<file path="src/rtl/ecpu_bus_pkg.sv">
// Shared Wishbone bus types and helpers for the ecpu memory arbiters.
package ecpu_bus_pkg;

    localparam int WB_ADDR_W = 32;
    localparam int WB_DATA_W = 32;
    localparam int WB_SEL_W  = WB_DATA_W / 8;

    // Master-to-slave request bundle.
    typedef struct packed {
        logic                 cyc;
        logic                 stb;
        logic                 we;
        logic [WB_ADDR_W-1:0] adr;
        logic [WB_DATA_W-1:0] dat;
        logic [WB_SEL_W-1:0]  sel;
    } wb_req_t;

    // Slave-to-master response bundle.
    typedef struct packed {
        logic                 ack;
        logic                 err;
        logic [WB_DATA_W-1:0] dat;
    } wb_rsp_t;

    // Arbiter ownership state.
    typedef enum logic [1:0] {
        IDLE = 2'd0,
        OWN0 = 2'd1,
        OWN1 = 2'd2
    } arb_state_e;

    // Counter width able to hold 0..t, never narrower than one bit.
    function automatic int wd_cnt_width(input int t);
        return ($clog2(t + 1) < 1) ? 1 : $clog2(t + 1);
    endfunction

endpackage

</file>
<file path="src/rtl/wb_watchdog.sv">
// Stall watchdog: counts consecutive cycles a strobe is active without
// progress (ack/err) and fires a single-cycle pulse after TIMEOUT_CYCLES.
// TIMEOUT_CYCLES = 0 disables it (fire tied low).
module wb_watchdog
    import ecpu_bus_pkg::*;
#(
    parameter int TIMEOUT_CYCLES = 16
) (
    input  logic clk_i,
    input  logic rst_i,
    input  logic active,
    input  logic progress,
    output logic fire
);

    localparam int CNT_W = wd_cnt_width(TIMEOUT_CYCLES);

    generate
        if (TIMEOUT_CYCLES > 0) begin : g_wd
            localparam logic [CNT_W-1:0] LAST = CNT_W'(TIMEOUT_CYCLES - 1);

            logic [CNT_W-1:0] wd_cnt;

            // Fire on the last allowed stalled cycle; the pulse itself clears the count.
            assign fire = active && !progress && (wd_cnt == LAST);

            // Count stalled strobe cycles; any progress, idle strobe or fire restarts.
            always_ff @(posedge clk_i) begin
                if (rst_i || !active || progress || fire) begin
                    wd_cnt <= '0;
                end else begin
                    wd_cnt <= wd_cnt + CNT_W'(1);
                end
            end
        end else begin : g_off
            logic unused_wd;
            assign unused_wd = ^{clk_i, rst_i, active, progress};
            assign fire      = 1'b0;
        end
    endgenerate

endmodule

</file>
<file path="src/rtl/imem_wb_arbiter.sv">
// Two-master Wishbone arbiter in front of the instruction memory.
// Master 0 is the fetch unit, master 1 the debug/program loader.
// Ownership is registered and held for the whole bus cycle (cyc high);
// arbitration costs one idle cycle between owners.
// Handshake: the owner's cyc/stb/we/adr/dat/sel pass straight to the slave;
// a transfer completes in any cycle where stb and ack (or err) are both high.
// The non-owner sees ack/err/dat held at 0 and simply waits.
module imem_wb_arbiter
    import ecpu_bus_pkg::*;
#(
    parameter int ADDR_WIDTH     = 32,
    parameter int DATA_WIDTH     = 32,
    parameter int ROUND_ROBIN    = 1,
    parameter int TIMEOUT_CYCLES = 16
) (
    input  logic                    clk_i,
    input  logic                    rst_i,

    input  logic                    m0_cyc_i,
    input  logic                    m0_stb_i,
    input  logic                    m0_we_i,
    input  logic [ADDR_WIDTH-1:0]   m0_adr_i,
    input  logic [DATA_WIDTH-1:0]   m0_dat_i,
    input  logic [DATA_WIDTH/8-1:0] m0_sel_i,
    output logic                    m0_ack_o,
    output logic                    m0_err_o,
    output logic [DATA_WIDTH-1:0]   m0_dat_o,

    input  logic                    m1_cyc_i,
    input  logic                    m1_stb_i,
    input  logic                    m1_we_i,
    input  logic [ADDR_WIDTH-1:0]   m1_adr_i,
    input  logic [DATA_WIDTH-1:0]   m1_dat_i,
    input  logic [DATA_WIDTH/8-1:0] m1_sel_i,
    output logic                    m1_ack_o,
    output logic                    m1_err_o,
    output logic [DATA_WIDTH-1:0]   m1_dat_o,

    output logic                    s_cyc_o,
    output logic                    s_stb_o,
    output logic                    s_we_o,
    output logic [ADDR_WIDTH-1:0]   s_adr_o,
    output logic [DATA_WIDTH-1:0]   s_dat_o,
    output logic [DATA_WIDTH/8-1:0] s_sel_o,
    input  logic                    s_ack_i,
    input  logic                    s_err_i,
    input  logic [DATA_WIDTH-1:0]   s_dat_i,

    output logic [1:0]              grant_o,
    output logic                    timeout_o
);

    arb_state_e state;
    arb_state_e state_nxt;
    logic       last_grant;       // 0 = master 0 owned last, 1 = master 1
    logic       last_grant_nxt;
    logic       wd_active;
    logic       wd_progress;
    logic       wd_fire;

    // State and fairness registers; reset favours master 0 on the first tie.
    always_ff @(posedge clk_i) begin
        if (rst_i) begin
            state      <= IDLE;
            last_grant <= 1'b1;
        end else begin
            state      <= state_nxt;
            last_grant <= last_grant_nxt;
        end
    end

    // Arbitration in IDLE, release to IDLE when the owner drops cyc.
    always_comb begin
        state_nxt      = state;
        last_grant_nxt = last_grant;
        unique case (state)
            IDLE: begin
                if (m0_cyc_i && m1_cyc_i) begin
                    if ((ROUND_ROBIN != 0) && !last_grant) begin
                        state_nxt      = OWN1;
                        last_grant_nxt = 1'b1;
                    end else begin
                        state_nxt      = OWN0;
                        last_grant_nxt = 1'b0;
                    end
                end else if (m0_cyc_i) begin
                    state_nxt      = OWN0;
                    last_grant_nxt = 1'b0;
                end else if (m1_cyc_i) begin
                    state_nxt      = OWN1;
                    last_grant_nxt = 1'b1;
                end
            end
            OWN0: begin
                if (!m0_cyc_i) state_nxt = IDLE;
            end
            OWN1: begin
                if (!m1_cyc_i) state_nxt = IDLE;
            end
            default: state_nxt = IDLE;
        endcase
    end

    // Watchdog watches the owner's strobe; ack or err counts as progress.
    assign wd_active   = ((state == OWN0) && m0_stb_i) || ((state == OWN1) && m1_stb_i);
    assign wd_progress = s_ack_i || s_err_i;

    wb_watchdog #(
        .TIMEOUT_CYCLES(TIMEOUT_CYCLES)
    ) u_watchdog (
        .clk_i    (clk_i),
        .rst_i    (rst_i),
        .active   (wd_active),
        .progress (wd_progress),
        .fire     (wd_fire)
    );

    // Request/response mux; a watchdog fire withdraws stb and errors the owner.
    always_comb begin
        s_cyc_o   = 1'b0;
        s_stb_o   = 1'b0;
        s_we_o    = 1'b0;
        s_adr_o   = '0;
        s_dat_o   = '0;
        s_sel_o   = '0;
        m0_ack_o  = 1'b0;
        m0_err_o  = 1'b0;
        m0_dat_o  = '0;
        m1_ack_o  = 1'b0;
        m1_err_o  = 1'b0;
        m1_dat_o  = '0;
        grant_o   = 2'b00;
        timeout_o = 1'b0;
        unique case (state)
            OWN0: begin
                s_cyc_o   = m0_cyc_i;
                s_stb_o   = m0_stb_i && !wd_fire;
                s_we_o    = m0_we_i;
                s_adr_o   = m0_adr_i;
                s_dat_o   = m0_dat_i;
                s_sel_o   = m0_sel_i;
                m0_ack_o  = s_ack_i;
                m0_err_o  = s_err_i || wd_fire;
                m0_dat_o  = s_dat_i;
                grant_o   = 2'b01;
                timeout_o = wd_fire;
            end
            OWN1: begin
                s_cyc_o   = m1_cyc_i;
                s_stb_o   = m1_stb_i && !wd_fire;
                s_we_o    = m1_we_i;
                s_adr_o   = m1_adr_i;
                s_dat_o   = m1_dat_i;
                s_sel_o   = m1_sel_i;
                m1_ack_o  = s_ack_i;
                m1_err_o  = s_err_i || wd_fire;
                m1_dat_o  = s_dat_i;
                grant_o   = 2'b10;
                timeout_o = wd_fire;
            end
            default: begin
            end
        endcase
    end

endmodule

</file>
<file path="config.mk">
export PLATFORM = asap7
export DESIGN_NAME = imem_wb_arbiter
export DESIGN_NICKNAME = d
export VERILOG_FILES = /design/src/rtl/ecpu_bus_pkg.sv /design/src/rtl/wb_watchdog.sv /design/src/rtl/imem_wb_arbiter.sv
export SDC_FILE = /design/constraint.sdc
export NUM_CORES = 1
export LEC_CHECK = 0
export ABC_CLOCK_PERIOD_IN_PS = 190
export BUFFER_PORTS_ARGS = -buffer_cell BUFx2_ASAP7_75t_R
export CORE_MARGIN = 3
export CORE_UTILIZATION = 33
export CORNER = BC
export DETAILED_ROUTE_END_ITERATION = 8
export PLACE_DENSITY_LB_ADDON = 0.1
export SYNTH_ARGS = -nofsm -noshare
export SYNTH_HDL_FRONTEND = slang
export SYNTH_SLANG_ARGS = --single-unit
</file>
<file path="constraint.sdc">
# times in ps, capacitances in fF
create_clock -name clk_i -period 190 [get_ports clk_i]
set_input_delay 0 -clock clk_i [delete_from_list [all_inputs] [get_ports clk_i]]
set_output_delay 0 -clock clk_i [all_outputs]
set_load 2 [all_outputs]
</file>
# Yosys cells after proc, flatten, opt, wreduce, memory -nomap -nowiden

Cells that the tools add are included.

Register bits after elaboration: 8
Input bits: 178
Output and inout port bits: 142
Logic and storage cells: 56

Add/sub/neg operators: 1
Equality and inequality tests: 6
Multiplexer cells: 25
Reductions and logical operators: 21

Operators with widths:

| operator                                                        | number |
|---|---|
| 32-bit case mux with 2 select lines                             | 2 |
| 32-bit 2-to-1 mux                                               | 2 |
| 2-bit 2-to-1 mux                                                | 6 |
| 1-bit 2-to-1 mux                                                | 9 |
| 4-bit case mux with 2 select lines                              | 1 |
| 1-bit logical AND                                               | 7 |
| 1-bit logical OR                                                | 6 |
| 1-bit case mux with 2 select lines                              | 3 |
| 2-bit case mux with 3 select lines                              | 1 |
| 5-bit by 1-bit adder with 5-bit output, second input constant   | 1 |
| 5-bit by 4-bit == test with 1-bit output, second input constant | 1 |
| 2-bit != test, second input constant                            | 2 |
| 4-bit != test, second input constant                            | 1 |
| 2-bit case mux with 2 select lines                              | 1 |
| 1-bit zero test                                                 | 3 |
| 3-bit AND reduction                                             | 1 |
| 3-bit nonzero test                                              | 1 |
| 2-bit by 1-bit == test with 1-bit output, second input constant | 1 |
| 2-bit == test, second input constant                            | 1 |
| 2-bit zero test                                                 | 1 |
| 2-bit AND reduction                                             | 1 |
| 2-bit OR reduction                                              | 1 |

# Longest topological paths before layout

Gate-level depths: netlist (run 1).

Depth after elaboration: 8
Gate-level depth with buffers: 4
Mapped depth without buffers: 3

# Modules after synthesis

A second synthesis (run 1) with hierarchy kept.

Cells, all modules: 210
Area total of the unflattened synthesis: 24.538 sq um

Modules (own cells, without submodules):

| module          | times used | cells each | area an instance (sq um) | seq. area each (sq um) |
|---|---|---|---|---|
| imem_wb_arbiter | 1          | 189        | 21.710                   | 0.875 |
| wb_watchdog     | 1          | 21         | 2.829                    | 1.458 |

# Worst setup path before layout (run 1)

No wires, ideal clock.

Path kind: register to register
Start point: reg state[1]
End point: reg u_watchdog.g_wd.wd_cnt[4]
Setup time: 15.4 ps
Data arrival time: 110.5 ps
Required time: 174.6 ps
Setup slack: 64.0 ps
Cell stages (with the launch flop): 4
Path buffers: 0
Cell sequence: DFFHQNx1 INVx2 AO22x2 AND4x1

Word-level cells in the longest chain between the ends: 7
Elaborated cells on any way between the ends: 11
Classes of those cells: 2 x eq/ne; 9 x reduce/logical

RTL lines:

| what                                                                      | line                   | source |
|---|---|---|
| start, declared                                                           | imem_wb_arbiter.sv:53  | `arb_state_e state;` |
| start signal, assigned                                                    | imem_wb_arbiter.sv:67  | `state <= state_nxt;` |
| 2-bit by 1-bit == test with 1-bit output or 2-bit == test (tied branches) | imem_wb_arbiter.sv:105 | `assign wd_active = ((state == OWN0) && m0_stb_i) \|\| ((state == OWN1) && m1_stb_i);` |
| 1-bit logical AND                                                         | imem_wb_arbiter.sv:105 |  |
| 1-bit logical OR (*)                                                      | imem_wb_arbiter.sv:105 |  |
| 1-bit zero test                                                           | wb_watchdog.sv:29      | `if (rst_i \|\| !active \|\| progress \|\| fire) begin` |
| 1-bit logical OR (2 in series)                                            | wb_watchdog.sv:29      |  |
| 1-bit logical OR (*)                                                      | wb_watchdog.sv:29      |  |
| end signal, assigned                                                      | wb_watchdog.sv:32      | `wd_cnt <= wd_cnt + CNT_W'(1);` |
| end, declared                                                             | wb_watchdog.sv:22      | `logic [CNT_W-1:0] wd_cnt;` |

Mark *: on every way between the ends. The rest lies on a longest branch, timed or not.
A chain may end at the register's enable or synchronous reset.

# Worst setup path in the final report (run 1)

Start point: reg state[0]
End point: out s_dat_o[11]

Word-level cells in the longest chain between the ends: 2
Elaborated cells on any way between the ends: 3
Classes of those cells: 2 x eq/ne; 1 x mux

RTL lines:

| what                                                                      | line                   | source |
|---|---|---|
| 2-bit == test or 2-bit by 1-bit == test with 1-bit output (tied branches) | imem_wb_arbiter.sv:134 | `unique case (state)` |
| 32-bit case mux with 2 select lines (*)                                   | imem_wb_arbiter.sv:134 |  |
| end, declared                                                             | imem_wb_arbiter.sv:43  | `output logic [DATA_WIDTH-1:0] s_dat_o,` |

Marks and branches as above.

==> flow_summary.yaml, run 1 <==
clock_network:
  max-clock-path-buffers: 2
  cts-root-buf: "BUFx2_ASAP7_75t_R"
  clk_pin_slew_ps: 11
  cts.sink_count: 8
  cts_tree: "done"
  h-tree-depth: 1
  tritoncts.num_buffers: 3
  clk-insertion-delay-late_ps: 28
critical_path:
  r2r_slack_ps: 37
  ordered_cell_list_for_the_critical_path: "BUFx10, AND2x6, BUFx6f, AO22x2, BUFx2"
  worst_ep_arrival_time_ps: 186
  startpoint_type: "register"
  critical_path.max_fanout: 20
  critical-path-top-delay-family: "buffers and inverters"
  timing.critical_path.to_type: "primary output"
  worst_ep_required_time_ps: 190
  critical-path-max-stage-delay_ps: 47
  critical-path-slowest-cell: "DFFHQNx2_ASAP7_75t_R"
  buf_inv_on_cp: 3
  ff2ff_path_depth: 5
  worst-setup-path-type: "register to primary output"
  critical_path.reg2reg.startpoint: "state[1]"
  critical_path.reg2reg.endpoint: "u_watchdog.g_wd.wd_cnt[2]"
power_and_ir_drop:
  leakagePower_nw: 33.2
  vdd_drop_max_mv: 2.05
  p_per_area_nw_per_um2: 9100
sta:
  finalCriticalPeriod_ps: 186
  finalHoldViolCount: 0
  finalSetupViolCount: 0
  finalClockSkew_ps: 1.34
  worst_slew_pin_slew_ps: 66.6
  totalNegativeSetupSlack_ps: 0
  finalHoldWorstSlack_ps: 5.89
  max_clock_freq_mhz: 5380
  final.setup.worst_slack_ps: 4.25
  slew-limit-headroom_pct: 79.2
  fin_crit_sh_pct: 97.8
  setup_repair_after_global_routing_missed_its_margin: "false"
  maxSlewViolCount: 0
routing:
  drtPass1Iterations: 3
  wire_per_inst_um: 3.70
  route.final.wire_length_mm: 2.20
  post_detailed_route_drc_marker_count: 0
  via_count: 3962
  avgViaCountPerCell: 6.68
  drt_first_iter_violations: 103
  detail-route-antenna-nets: 0
placement:
  post_dp_cell_area_um2: 48.7
  dp.final_hpwl_mm: 1.98
  port-buffer-count: 319
  dpl.cell_count: 578
  pre_cts_ws_ps: 22.8
  routabilityCongestion: 0.591
floorplan:
  row_count: 31
  die_x_um: 14.7
  area_of_the_placeable_core_um2: 72.3
  floorplan.die.height_um: 14.7
  io_pins: 320
  floorplan.die_area_um2: 215
  start_util_pct: 34.3
final_layout:
  final_layout_size_suffix_gt1_share_pct: 81.2
  final_design_area_excluding_fillers_um2: 50.2
  n_antenna_cell: 0
  finish.cell_count_without_fillers: 593
  syn_to_final_growth_pct: 103
  design.final.nets: 711
min_path:
  holdCritStartpoint: "m0_cyc_i"
  timing.hold.worst_endpoint: "state[1]"
  hold_path_class: "input pin to register"
  hold_depth: 3
synth:
  synthesis.nets: 389
  post_synth_num_cell_types: 23
  synth-seq-area-share_pct: 9.42
  syn_area_um2: 24.8
  ys.warnings.count: 1
  post_synth_main_area_contributors: "AO22x2_ASAP7_75t_R (41%), AND3x1_ASAP7_75t_R (24%), DFFHQNx1_ASAP7_75t_R (9.4%), BUFx4f_ASAP7_75t_R (3.8%), BUFx2_ASAP7_75t_R (3.5%)"
  synth_area_per_cell_um2: 0.117
  ys_async_sr_fraction_pct: 0
  synthTopCellsByCount: "AO22x2_ASAP7_75t_R (70), AND3x1_ASAP7_75t_R (69), BUFx2_ASAP7_75t_R (12), BUFx4f_ASAP7_75t_R (8), DFFHQNx1_ASAP7_75t_R (8)"
  ys_ff_latch: 8
  top_count_cell_post_synth: "AO22x2_ASAP7_75t_R"
  synth-main-ff-cell: "DFFHQNx1_ASAP7_75t_R"
  synth_area_leader_cell: "AO22x2_ASAP7_75t_R"
  synth_cells: 211
  yosys.area.top_type_share_pct: 41.2
global_routing:
  first_pass_grt_wire_length_mm: 2.82
  grt_start_max_net_pins: 33
  grt_pass1_vias: 3601
  grt_use_total_pct: 11.4
  grt_remaining_overflow: 0
status:
  run_status: "finished, final reports clean"
job:
  drv.max_cap_violation_count: 0
cell usage in the layout (no fill, tap or decap), types with 3 or more instances in the layout:
master                netlist  final
AND2x2_ASAP7_75t_R          4      4
AND3x1_ASAP7_75t_R         69     69
AND4x1_ASAP7_75t_R          5      5
AO21x1_ASAP7_75t_R          3      3
AO22x2_ASAP7_75t_R         70     70
BUFx2_ASAP7_75t_R          12    326
BUFx3_ASAP7_75t_R           6     13
BUFx6f_ASAP7_75t_R          2      4
DFFHQNx1_ASAP7_75t_R        8      6
INVx1_ASAP7_75t_R           5      5
per-stage QoR:
step	util, %	total power, mW
final	69.4	0.457
after global routing	69.4	0.474
after CTS	68.7	0.455
after detailed placement	67.4	0.409
after global placement	67.4	0.406
after floorplan	-	0.235
power by group:
part	internal [mW]	switching (mW)
logic	0.192	0.154
clock network	0.0211	0.0208
registers	0.0663	0.00238
layout make-up:
class / instances / area, µm²
Tap cell: 62 / 1.81
Inverter: 7 / 0.335
Fill cell: 422 / 22.1
Sequential cell: 8 / 2.36
Clock buffer: 3 / 0.219
Timing Repair Buffer: 344 / 25.8
Multi-Input combinational cell: 169 / 19.7
sequential cells by signal, indices dropped and copies added, names as in the netlist:
| signal | cells |
|---|---|
| last_grant | 1 |
| u_watchdog.g_wd.wd_cnt | 5 |
| state | 2 |
per-layer routing:
layer | global-route usage (%) | up-vias | wire length (µm)
M2 | 16.2 | 1857 | 502
M5 | 7.07 | 0 | 273
M3 | 19.3 | 458 | 814
M1 | - | 1481 | -
M4 | 14.8 | 166 | 605
M6 | 0 | 0 | 0
M7 | 0 | - | 0
kinds of logic after synthesis:
group / after synthesis / synth area share (%)
and+or+nand+nor: 89 / 33.1
AOI/OAI and AO/OA: 78 / 44.8
buffers and inverters: 35 / 11.9
DFF: 8 / 9.42
xor gates and xnor gates: 1 / 0.647
what timing repair did:
item                       in CTS  in global routing
setup endpoints to repair      50                 54
setup buffers                   1                  4
cloned                          2                  1
resized for setup               3                  2
hold endpoints to repair        2                  0
hold buffers                    4                  0
pin swaps                       1                  1
worst reg2reg max path, stage by stage (launching register included):
cell	delay (ps)
DFFHQNx2_ASAP7_75t_R	47
INVx2_ASAP7_75t_R	14
BUFx3_ASAP7_75t_R	19
AO22x2_ASAP7_75t_R	26
BUFx3_ASAP7_75t_R	18
AND4x1_ASAP7_75t_R	21
worst max-delay path by stage:
stage,cells past startpoint,slack (ps),to,start
after global routing,5,0.6,s_adr_o[30],state[0]
after detailed placement,5,23,s_adr_o[30],state[0]
after floorplan,3,64,u_watchdog.g_wd.wd_cnt[4],state[1]
final,5,4,s_dat_o[11],state[0]
after global placement,5,23,timeout_o,state[0]
after CTS,5,0.6,timeout_o,state[0]
(Power assumes the default switching activity.)
==> inputs of run 2 (changes only) <==
SETUP_SLACK_MARGIN = 40.0   (was not set)
==> run 2 against run 1 <==
Net effect:
- clock skew up 0.066 ps
- via count grew 15%
- first-iteration DRC count shrank 3.9%
- global-route usage is 1.5 points higher
- sequential cell count did not move
- largest power group unchanged
==> flow_summary.yaml, run 2 (synthesis results as in run 1) <==
global_routing:
  globalRoute.busiestLayer: "M3"
  first_pass_grt_wire_length_mm: 3.19
  global_routing_usage_on_m2_pct: 18.6
  grt_use_total_pct: 12.9
  grt_remaining_overflow: 0
  grt_start_max_net_pins: 33
  m3_usage_pct: 23.0
  use_m4_pct: 15.1
  grt_pass1_vias: 3965
final_layout:
  largest_registers: "u_watchdog.g_wd.wd_cnt (5), state (2), last_grant (1)"
  n_antenna_cell: 0
  biggest_register: "u_watchdog.g_wd.wd_cnt"
  final_common_cell: "BUFx2_ASAP7_75t_R"
  most-common-layout-cells: "BUFx2_ASAP7_75t_R (249), BUFx6f_ASAP7_75t_R (85), AO22x2_ASAP7_75t_R (70)"
  final_layout_size_suffix_gt1_share_pct: 82.8
  design.final.nets: 749
  largest_reg_flops: 5
  syn_to_final_growth_pct: 153
power_and_ir_drop:
  power_frac_seq_pct: 11.4
  power.combinational.fraction_pct: 81.8
  power_after_layout_mw: 0.603
  p_clk_share_pct: 6.9
  power_report.internal_total_mw: 0.388
  leakagePower_nw: 50.1
  switching_share_pct: 35.7
  p_per_area_nw_per_um2: 9650
  p_switching_mw: 0.215
  vdd_drop_max_mv: 2.37
routing:
  avgViaCountPerCell: 7.23
  wire_per_inst_um: 4.15
  via_count: 4559
  drt_first_iter_violations: 99
  drtPass1Iterations: 4
  route.final.wire_length_mm: 2.62
  detail-route-antenna-nets: 0
  post_detailed_route_drc_marker_count: 0
sta:
  fin_crit_sh_pct: 94.6
  worst_slew_pin_slew_ps: 31.2
  setup_repair_after_global_routing_missed_its_margin: "true"
  slew-limit-headroom_pct: 90.2
  finalCriticalPeriod_ps: 180
  finalClockSkew_ps: 1.40
  finalSetupViolCount: 0
  max_clock_freq_mhz: 5570
  maxSlewViolCount: 0
  finalHoldViolCount: 0
  totalNegativeSetupSlack_ps: 0
critical_path:
  critical_path.startpoint: "state[0]"
  critical_path.reg2reg.startpoint: "state[0]"
  r2r_slack_ps: 24
  worst_ep_required_time_ps: 190
  worst_ep_arrival_time_ps: 180
  critical_path.max_fanout: 9
  worst-setup-path-type: "register to primary output"
  critical-path-max-stage-delay_ps: 48
  worstSetupPathDepth: 6
  critical-path-top-delay-family: "buffers and inverters"
  critical_path.reg2reg.endpoint: "u_watchdog.g_wd.wd_cnt[2]"
  ordered_cell_list_for_the_critical_path: "BUFx6f, INVx6, AND2x6, BUFx12f, AO22x2, BUFx2"
  startpoint_type: "register"
  timing.critical_path.to_type: "primary output"
  worst_setup_path_endpoint: "s_adr_o[6]"
  critical-path-slowest-cell: "DFFHQNx2_ASAP7_75t_R"
  ff2ff_path_depth: 7
  buf_inv_on_cp: 4
min_path:
  hold_path_class: "input pin to register"
floorplan:
  area_of_the_placeable_core_um2: 72.3
  die_x_um: 14.7
  row_count: 31
  start_util_pct: 34.3
  io_pins: 320
  floorplan.die.height_um: 14.7
  floorplan.die_area_um2: 215
clock_network:
  h-tree-depth: 1
  clk-insertion-delay-late_ps: 27
  tritoncts.num_buffers: 3
  clk_pin_slew_ps: 10
  cts.sink_count: 8
  cts-root-buf: "BUFx2_ASAP7_75t_R"
  max-clock-path-buffers: 2
  cts_tree: "done"
placement:
  port-buffer-count: 319
  routabilityCongestion: 0.591
  dp.final_hpwl_mm: 1.98
status:
  run_status: "finished, final reports clean"
job:
  drv.max_cap_violation_count: 0
## run 2: what timing repair did
action,CTS,global route
setup buffers,20,6
hold buffers,3,0
pin swaps,56,18
setup endpoints to repair,140,147
cloned,16,5
hold endpoints to repair,2,0
gates resized for setup,195,40
## run 2: layer usage
| metal | wire length [µm] | up-vias | share of wire, % |
|---|---|---|---|
| M1 | - | 1559 | - |
| M2 | 621 | 2228 | 24 |
| M3 | 1030 | 594 | 39 |
| M4 | 653 | 170 | 25 |
| M5 | 304 | 8 | 12 |
| M6 | 9 | 0 | 0.34 |
| M7 | 0 | - | 0 |
## run 2: cell type report
class / count / area, µm²
inverter: 7 / 0.452
clock buffer: 3 / 0.219
sequential: 8 / 2.38
tap: 62 / 1.81
fill: 293 / 9.77
multi-input combinational: 171 / 20.2
timing repair buffer: 380 / 37.5
## run 2: how the worst min path moves through the flow
stage / start / end / cells past startpoint
final: m1_cyc_i / state[0] / 3
after floorplan: rst_i / state[0] / 1
after CTS: m1_cyc_i / state[0] / 3
after global placement: rst_i / state[0] / 2
after global routing: m1_cyc_i / state[0] / 3
after detailed placement: rst_i / state[0] / 2
## run 2: power by group through the flow
stage	registers (mW)	logic, mW	clock network (mW)
3_3_place_gp	0.0702	0.336	0
6_report	0.0686	0.493	0.0415
4_1_cts	0.0685	0.456	0.0413
2_1_floorplan	0.0699	0.166	0
5_1_grt	0.0686	0.506	0.0444
3_5_place_dp	0.0703	0.338	0
## run 2: tightest hold or removal path, cell delays in order
cell                  delay [ps]
BUFx2_ASAP7_75t_R             11
AND2x4_ASAP7_75t_R            14
AOI211x1_ASAP7_75t_R          12
## run 2: through the flow
stage	utilization [%]	hold WS, ps	instance area (µm²)	worst slack, ps	instances
floorplan	-	-4.74	24.8	64.0	211
global placement	67.4	10.2	48.7	22.9	578
detailed placement	67.4	11.0	48.7	22.8	578
CTS	82.7	0.765	59.8	15.0	620
global route	86.5	1.62	62.5	5.26	631
finish	86.5	1.32	62.5	10.3	631
==> inputs of run 3 (changes only) <==
CELL_PAD_IN_SITES_DETAIL_PLACEMENT = 1   (was not set)
CELL_PAD_IN_SITES_GLOBAL_PLACEMENT = 1   (was not set)
CORE_UTILIZATION = 20   (was 33)
==> run 3 against run 2 <==
Net effect:
- maximum frequency is 0.67% higher
- combinational power down 26%
- via count is 11% lower
- first-iteration DRC count shrank 5.1%
- non-clock buffer count is 34 lower
- critical path depth decreased by 1
==> flow_summary.yaml, run 3 (synthesis results as in run 1) <==
final_layout:
  n_antenna_cell: 0
  largest_reg_flops: 5
  largest_registers: "u_watchdog.g_wd.wd_cnt (5), state (2), last_grant (1)"
  most-common-layout-cells: "BUFx2_ASAP7_75t_R (298), AO22x2_ASAP7_75t_R (70), AND3x1_ASAP7_75t_R (69)"
  fillers: 911
  design.final.nets: 717
  final_common_cell: "BUFx2_ASAP7_75t_R"
  final_util_pct: 44.3
  final_layout_size_suffix_gt1_share_pct: 81.8
  syn_to_final_growth_pct: 114
  biggest_register: "u_watchdog.g_wd.wd_cnt"
power_and_ir_drop:
  vdd_drop_max_mv: 3.32
  leakagePower_nw: 36.4
  power_after_layout_mw: 0.499
  p_per_area_nw_per_um2: 9410
critical_path:
  buf_inv_on_cp: 2
  critical_path.max_fanout: 6
  worst-setup-path-type: "register to primary output"
  critical-path-slowest-cell: "DFFHQNx2_ASAP7_75t_R"
  ordered_cell_list_for_the_critical_path: "BUFx6f, AND2x4, AO22x2, AO32x1, BUFx3"
  critical_path.reg2reg.endpoint: "u_watchdog.g_wd.wd_cnt[2]"
  ff2ff_path_depth: 5
  critical_path.reg2reg.startpoint: "state[0]"
  critical_path.startpoint: "state[0]"
  startpoint_type: "register"
  r2r_slack_ps: 42
  timing.critical_path.to_type: "primary output"
  worst_ep_arrival_time_ps: 178
  critical-path-top-delay-family: "flip-flops"
  critical-path-max-stage-delay_ps: 49
  worst_ep_required_time_ps: 190
global_routing:
  first_pass_grt_wire_length_mm: 3.01
  grt_remaining_overflow: 0
  grt_pass1_vias: 3849
  grt_start_max_net_pins: 34
  grt_use_total_pct: 8.63
sta:
  finalClockSkew_ps: 1.09
  max_clock_freq_mhz: 5600
  totalNegativeSetupSlack_ps: 0
  finalSetupViolCount: 0
  maxSlewViolCount: 0
  finalCriticalPeriod_ps: 178
  fin_crit_sh_pct: 93.9
  setup_repair_after_global_routing_missed_its_margin: "true"
  finalHoldViolCount: 0
  worst_slew_pin_slew_ps: 45.6
  final.setup.worst_slack_ps: 11.5
  slew-limit-headroom_pct: 85.8
  finalHoldWorstSlack_ps: 3.91
placement:
  port-buffer-count: 319
  pre_cts_ws_ps: 14.3
  routabilityCongestion: 0.536
  dp.final_hpwl_mm: 2.00
status:
  run_status: "finished, final reports clean"
clock_network:
  cts.sink_count: 8
  cts_tree: "done"
  max-clock-path-buffers: 2
  cts-root-buf: "BUFx4_ASAP7_75t_R"
  clk_pin_slew_ps: 10
  h-tree-depth: 1
  clk-insertion-delay-late_ps: 35
  tritoncts.num_buffers: 3
min_path:
  hold_path_class: "input pin to register"
  holdCritStartpoint: "rst_i"
  timing.hold.worst_endpoint: "last_grant"
  hold_depth: 4
job:
  drv.max_cap_violation_count: 0
routing:
  avgViaCountPerCell: 6.58
  post_detailed_route_drc_marker_count: 0
  detail-route-antenna-nets: 0
  wire_per_inst_um: 3.73
  via_count: 4061
  drtPass1Iterations: 4
  route.final.wire_length_mm: 2.30
  drt_first_iter_violations: 94
floorplan:
  row_count: 40
  io_pins: 320
  floorplan.die_area_um2: 293
  die_x_um: 17.1
  start_util_pct: 20.7
  floorplan.die.height_um: 17.1
  area_of_the_placeable_core_um2: 120
run 3: layout make-up:
type	count	area [µm²]	share of cell area (%)
clock buffer	3	0.306	0.578
inverter	7	0.394	0.743
sequential	8	2.38	4.49
timing repair buffer	346	27.1	51.3
tap	80	2.33	4.40
multi-input combinational	173	20.4	38.5
run 3: power breakdown:
part	internal (mW)	total (mW)	switching [mW]
Clock	0.0376	0.0617	0.0241
Sequential	0.0664	0.0696	0.00315
Combinational	0.208	0.367	0.159
run 3: stage by stage:
| stage | instance area, µm² | std cells |
|---|---|---|
| final | 53.0 | 617 |
| after global routing | 53.0 | 617 |
| after CTS | 51.4 | 611 |
| after detailed placement | 48.7 | 592 |
| after global placement | 48.7 | 592 |
| after floorplan | 24.8 | 211 |
run 3: worst register-to-register path, delay by kind of cell, from the launching register on:
family / cells / stage delay [ps]
buffers and inverters: 2 / 35
AOI/OAI and AO/OA: 1 / 22
DFF: 1 / 48
and+or+nand+nor: 2 / 34
run 3: per-layer routing:
layer	vias to the layer above	global-route usage, %	routed length [µm]
M6	2	0	0
M1	1497	-	-
M3	389	14.5	863
M4	168	10.2	498
M2	2003	13.0	653
M7	-	0	0
M5	2	5.74	285
run 3: worst max path at each step:
stage,end,slack (ps),depth (start not counted)
floorplan,u_watchdog.g_wd.wd_cnt[4],64,3
CTS,s_dat_o[20],12,5
global placement,s_dat_o[26],18,4
finish,m0_err_o,12,5
global route,m0_err_o,7,5
detailed placement,s_dat_o[27],14,4
run 3: timing repair:
item                                    CTS  global route
pin swaps                                 7            15
hold buffers                              4             0
setup buffers                             9             4
endpoints found under the setup margin  142           142
hold endpoints to repair                  3             0
gates cloned                              3             2
gates resized for setup                  20            39
